$ cat src/rtl/pipe_stage_buf.sv
// pipe_stage_buf: elastic valid/ready pipeline buffer with flush
// and optional zero-latency pass-through when empty.
module pipe_stage_buf #(
    parameter int DATA_W   = 96,
    parameter int DEPTH    = 2,
    parameter int PASSTHRU = 0,
    parameter int CNT_W    = $clog2(DEPTH + 1)
) (
    input  logic              clk,
    input  logic              reset,
    input  logic              in_valid,
    output logic              in_ready,
    input  logic [DATA_W-1:0] in_data,
    output logic              out_valid,
    input  logic              out_ready,
    output logic [DATA_W-1:0] out_data,
    input  logic              flush,
    output logic [CNT_W-1:0]  count
);

    localparam int PTR_W = $clog2(DEPTH);

    logic [DATA_W-1:0] r_mem [DEPTH];
    logic [PTR_W-1:0]  r_wp;
    logic [PTR_W-1:0]  r_rp;
    logic [CNT_W-1:0]  r_count;

    logic w_empty;
    logic w_full;
    logic w_bypass;
    logic w_push;
    logic w_pop;
    logic w_thru;
    logic w_wr;
    logic w_rd;

    // Occupancy flags come from the count register alone.
    always_comb begin
        w_empty = (r_count == '0);
        w_full  = (r_count == CNT_W'(DEPTH));
    end

    // Output selection: head entry, or live input when bypassing.
    always_comb begin
        w_bypass  = (PASSTHRU != 0) && w_empty;
        in_ready  = ~w_full;
        out_valid = w_bypass ? (in_valid & ~flush) : ~w_empty;
        out_data  = w_bypass ? in_data : r_mem[r_rp];
        count     = r_count;
    end

    // A consumed bypass payload never touches storage.
    always_comb begin
        w_push = in_valid & in_ready;
        w_pop  = out_valid & out_ready;
        w_thru = w_bypass & w_push & out_ready;
        w_wr   = w_push & ~w_thru;
        w_rd   = w_pop & ~w_empty;
    end

    // Pointer and count update; flush wins over push and pop.
    always_ff @(posedge clk or posedge reset) begin
        if (reset) begin
            r_wp    <= '0;
            r_rp    <= '0;
            r_count <= '0;
        end else if (flush) begin
            r_wp    <= '0;
            r_rp    <= '0;
            r_count <= '0;
        end else begin
            if (w_wr)
                r_wp <= r_wp + PTR_W'(1);
            if (w_rd)
                r_rp <= r_rp + PTR_W'(1);
            if (w_wr && !w_rd)
                r_count <= r_count + CNT_W'(1);
            else if (w_rd && !w_wr)
                r_count <= r_count - CNT_W'(1);
        end
    end

    // Payload storage; flush leaves stored bits untouched.
    always_ff @(posedge clk or posedge reset) begin
        if (reset) begin
            for (int i = 0; i < DEPTH; i++)
                r_mem[i] <= '0;
        end else if (w_wr && !flush) begin
            r_mem[r_wp] <= in_data;
        end
    end

endmodule

$ cat config.mk
export PLATFORM = ihp-sg13g2
export DESIGN_NAME = pipe_stage_buf
export DESIGN_NICKNAME = d
export VERILOG_FILES = /design/src/rtl/pipe_stage_buf.sv
export SDC_FILE = /design/constraint.sdc
export NUM_CORES = 1
export LEC_CHECK = 0
export ABC_AREA = 0
export ABC_CLOCK_PERIOD_IN_PS = 3990
export BUFFER_PORTS_ARGS = -buffer_cell sg13g2_buf_1
export CAP_MARGIN = 5
export CORE_MARGIN = 20
export CORE_UTILIZATION = 45
export CTS_BUF_LIST = sg13g2_buf_16
export DETAILED_ROUTE_END_ITERATION = 10
export GPL_TIMING_DRIVEN = 0
export PLACE_DENSITY_LB_ADDON = 0.08
export SLEW_MARGIN = 20
export SYNTH_ARGS = -nofsm -noshare
export SYNTH_HDL_FRONTEND = slang
export SYNTH_SLANG_ARGS = --single-unit
export TNS_END_PERCENT = 20
$ cat constraint.sdc
create_clock -name clk -period 3.99 [get_ports clk]
set_input_delay 0.798 -clock clk [delete_from_list [all_inputs] [get_ports clk]]
set_output_delay 0.798 -clock clk [all_outputs]
set_load 0.1 [all_outputs]
==> impl_metrics.py <==
metrics = {
    "run_status": {
        "status": "finished, violations left",
        "violations": "fanout limit",
    },
    "power": {
        "power_leakage_nw": 1055,
        "pwr_density_cell_nw_per_um2": 374.8,
        "p_total_mw": 7.455,
        "irDropWorstVdd_mv": 5.548,
    },
    "final_layout": {
        "antenna_cells": 0,
        "nFillCells": 1628,
        "area_delta_synth_final_pct": 26.53,
        "nets": 962,
        "final_cell_mix": "288 x mux2_1, 272 x buf_1, 196 x dfrbpq_1",
        "multiInputGateArea_um2": 5440,
        "final-seq-area_um2": 9602,
        "drive_gt1_frac": 0.09386,
        "final_common_cell": "mux2_1",
    },
    "clocking": {
        "cts_max_level": 5,
        "cts-hold-fix-buffers": 0,
        "cts_setup_buffers": 0,
        "root_buffer": "buf_16",
        "cts_tree": "built",
        "clk_pin_slew_ps": 20,
        "cts_buffers": 49,
        "cts_buffer_depth": 3,
        "clock_sinks": 196,
        "cts_resized": 0,
        "clkLatencyLatePin_ps": 290,
    },
    "sta": {
        "setup_tns_ps": 0,
        "final.min_clock_period_ps": 2849,
        "worstMarginPinSlew_ps": 481.6,
        "clock.fmax_mhz": 351.0,
        "grt_setup_unrepaired": "no",
        "fin_worst_skew_ps": 6.921,
        "holdWs_ps": 313.0,
        "drv_fanout": 1,
        "fin_ws_ps": 1141,
        "finalCritPeriodShare": 0.7140,
        "maxSlewHeadroom": 0.8079,
        "slew_viol_final": 0,
        "hold_viol_final": 0,
        "finalSetupViolCount": 0,
    },
    "routing": {
        "drc": 0,
        "wl_per_cell_um": 36.10,
        "via_per_inst": 6.127,
        "routed_wirelength_mm": 31.15,
        "antenna_left": 0,
        "vias": 5288,
        "first_iter_violations": 155,
        "dr.pass1.iters": 4,
    },
    "logic_synthesis": {
        "syn_nets": 646,
        "synth.yosys.seq_area_share": 0.6109,
        "syn-cell-area_um2": 15720,
        "yosysWarnings": 1,
        "synth-seq-cells": 196,
        "syn_inst": 545,
        "synth.distinct_cells": 21,
        "avgSynthCellArea_um2": 28.84,
    },
    "place": {
        "place.gp.congestion": 0.5563,
        "place_ws_ps": 1401,
        "io_buffers": 199,
        "dp_hpwl_mm": 24.32,
    },
    "worst_setup_path": {
        "reg2reg_depth": 9,
        "critPathLaunch": "r_rp",
        "r2r_start": "count[1]",
        "cp-start-kind": "flip-flop",
        "cp-end-kind": "primary output",
        "cp-endpoint": "out_data[45]",
        "arrival_ps": 2050,
        "worst_ep_required_time_ps": 3190,
        "crit_path_max_fanout": 8,
        "reg2reg_to": "r_mem[58]",
        "path_class": "reg2out",
        "r2r_setup_slack_ps": 2220,
    },
    "floorplan": {
        "pin_count": 201,
        "start_util": 0.4640,
        "fp.dieW_um": 226.9,
        "rows": 48,
        "dieArea_um2": 51480,
        "dieHeight_um": 226.9,
        "core_area_um2": 33880,
        "n_tap_cell": 0,
    },
    "min_path": {
        "hold_class": "reg2reg",
    },
    "grt": {
        "grt_start_max_net_pins": 17,
        "grt_pass1_vias": 6217,
        "grt-ovfl-total": 0,
        "grt_pass1_wl_mm": 47.03,
        "grtUsageTotal": 0.08195,
        "antenna_found_initial": 0,
    },
    "run": {
        "maxCapViolCount": 0,
    },
}
## synth_stat cells
library cell	number	area, um2
nand2_1	1	7.258
buf_8	7	165.1
dfrbpq_1	196	9602
nand3_1	1	9.072
a22oi_1	2	21.70
o21ai_1	3	27.22
nand3b_1	1	12.70
nor2b_1	3	27.22
xor2_1	1	14.52
buf_2	5	45.36
nand4_1	1	10.89
buf_4	11	159.7
inv_1	4	21.77
nor2b_2	1	12.70
a21oi_1	3	27.22
buf_1	7	50.80
inv_2	1	7.258
mux2_1	288	5225
nor4_2	1	21.77
nor2_1	3	21.77
buf_16	5	226.8
## critical path, stage by stage, from the launching register on
cell	delay, ps
dfrbpq_1	160
buf_1	210
buf_2	180
buf_1	260
buf_2	170
buf_1	230
mux2_1	180
buf_1	380
## worst min-delay path by stage
stage / startpoint / slack (ps) / to / depth (start not counted)
after floorplan: r_mem[100] / 300 / r_mem[100] / 1
after global placement: r_mem[103] / 310 / r_mem[103] / 1
after detailed placement: r_mem[187] / 310 / r_mem[187] / 1
after CTS: r_mem[172] / 320 / r_mem[172] / 1
after global routing: r_mem[57] / 320 / r_mem[57] / 1
final: r_mem[11] / 310 / r_mem[11] / 1
## report_power, final
| group | internal [mW] | switching [mW] |
|---|---|---|
| combinational | 0.484 | 1.09 |
| sequential | 3.25 | 0.153 |
| clock | 1.78 | 0.700 |
| total | 5.51 | 1.94 |
## final cells by class
cell class,instances,area share
clock inverter,4,0.001095
multi-input combinational,309,0.2735
timing repair buffer,265,0.09671
buffer,35,0.03257
sequential,196,0.4828
inverter,5,0.001551
clock buffer,49,0.1118
## cell families after synthesis
group,synth area share
multiplexers,0.3324
XOR/XNOR,0.0009235
buffers and inverters,0.04306
AO/OA/AOI/OAI,0.004843
AND/OR/NAND/NOR,0.007850
flip-flops,0.6109
## through the flow
step	std cells	instance area [um2]	util
floorplan	545	15720	-
global placement	744	17160	0.5066
detailed placement	810	17640	0.5208
CTS	863	19890	0.5870
global route	863	19890	0.5870
finish	863	19890	0.5870
## sequential cells by signal (all words and copies together) (netlist names)
register  flops
r_mem       192
count         2
r_rp          1
r_wp          1
## routing by layer
metal | vias up | global-route usage | routed length (um)
Metal2 | 2501 | 0.2053 | 16950
Metal1 | 2763 | - | -
Metal5 | - | 0 | 0
Metal3 | 24 | 0.1306 | 14120
Metal4 | 0 | 0 | 85
Note: power is estimated with default switching activity, not from simulation.
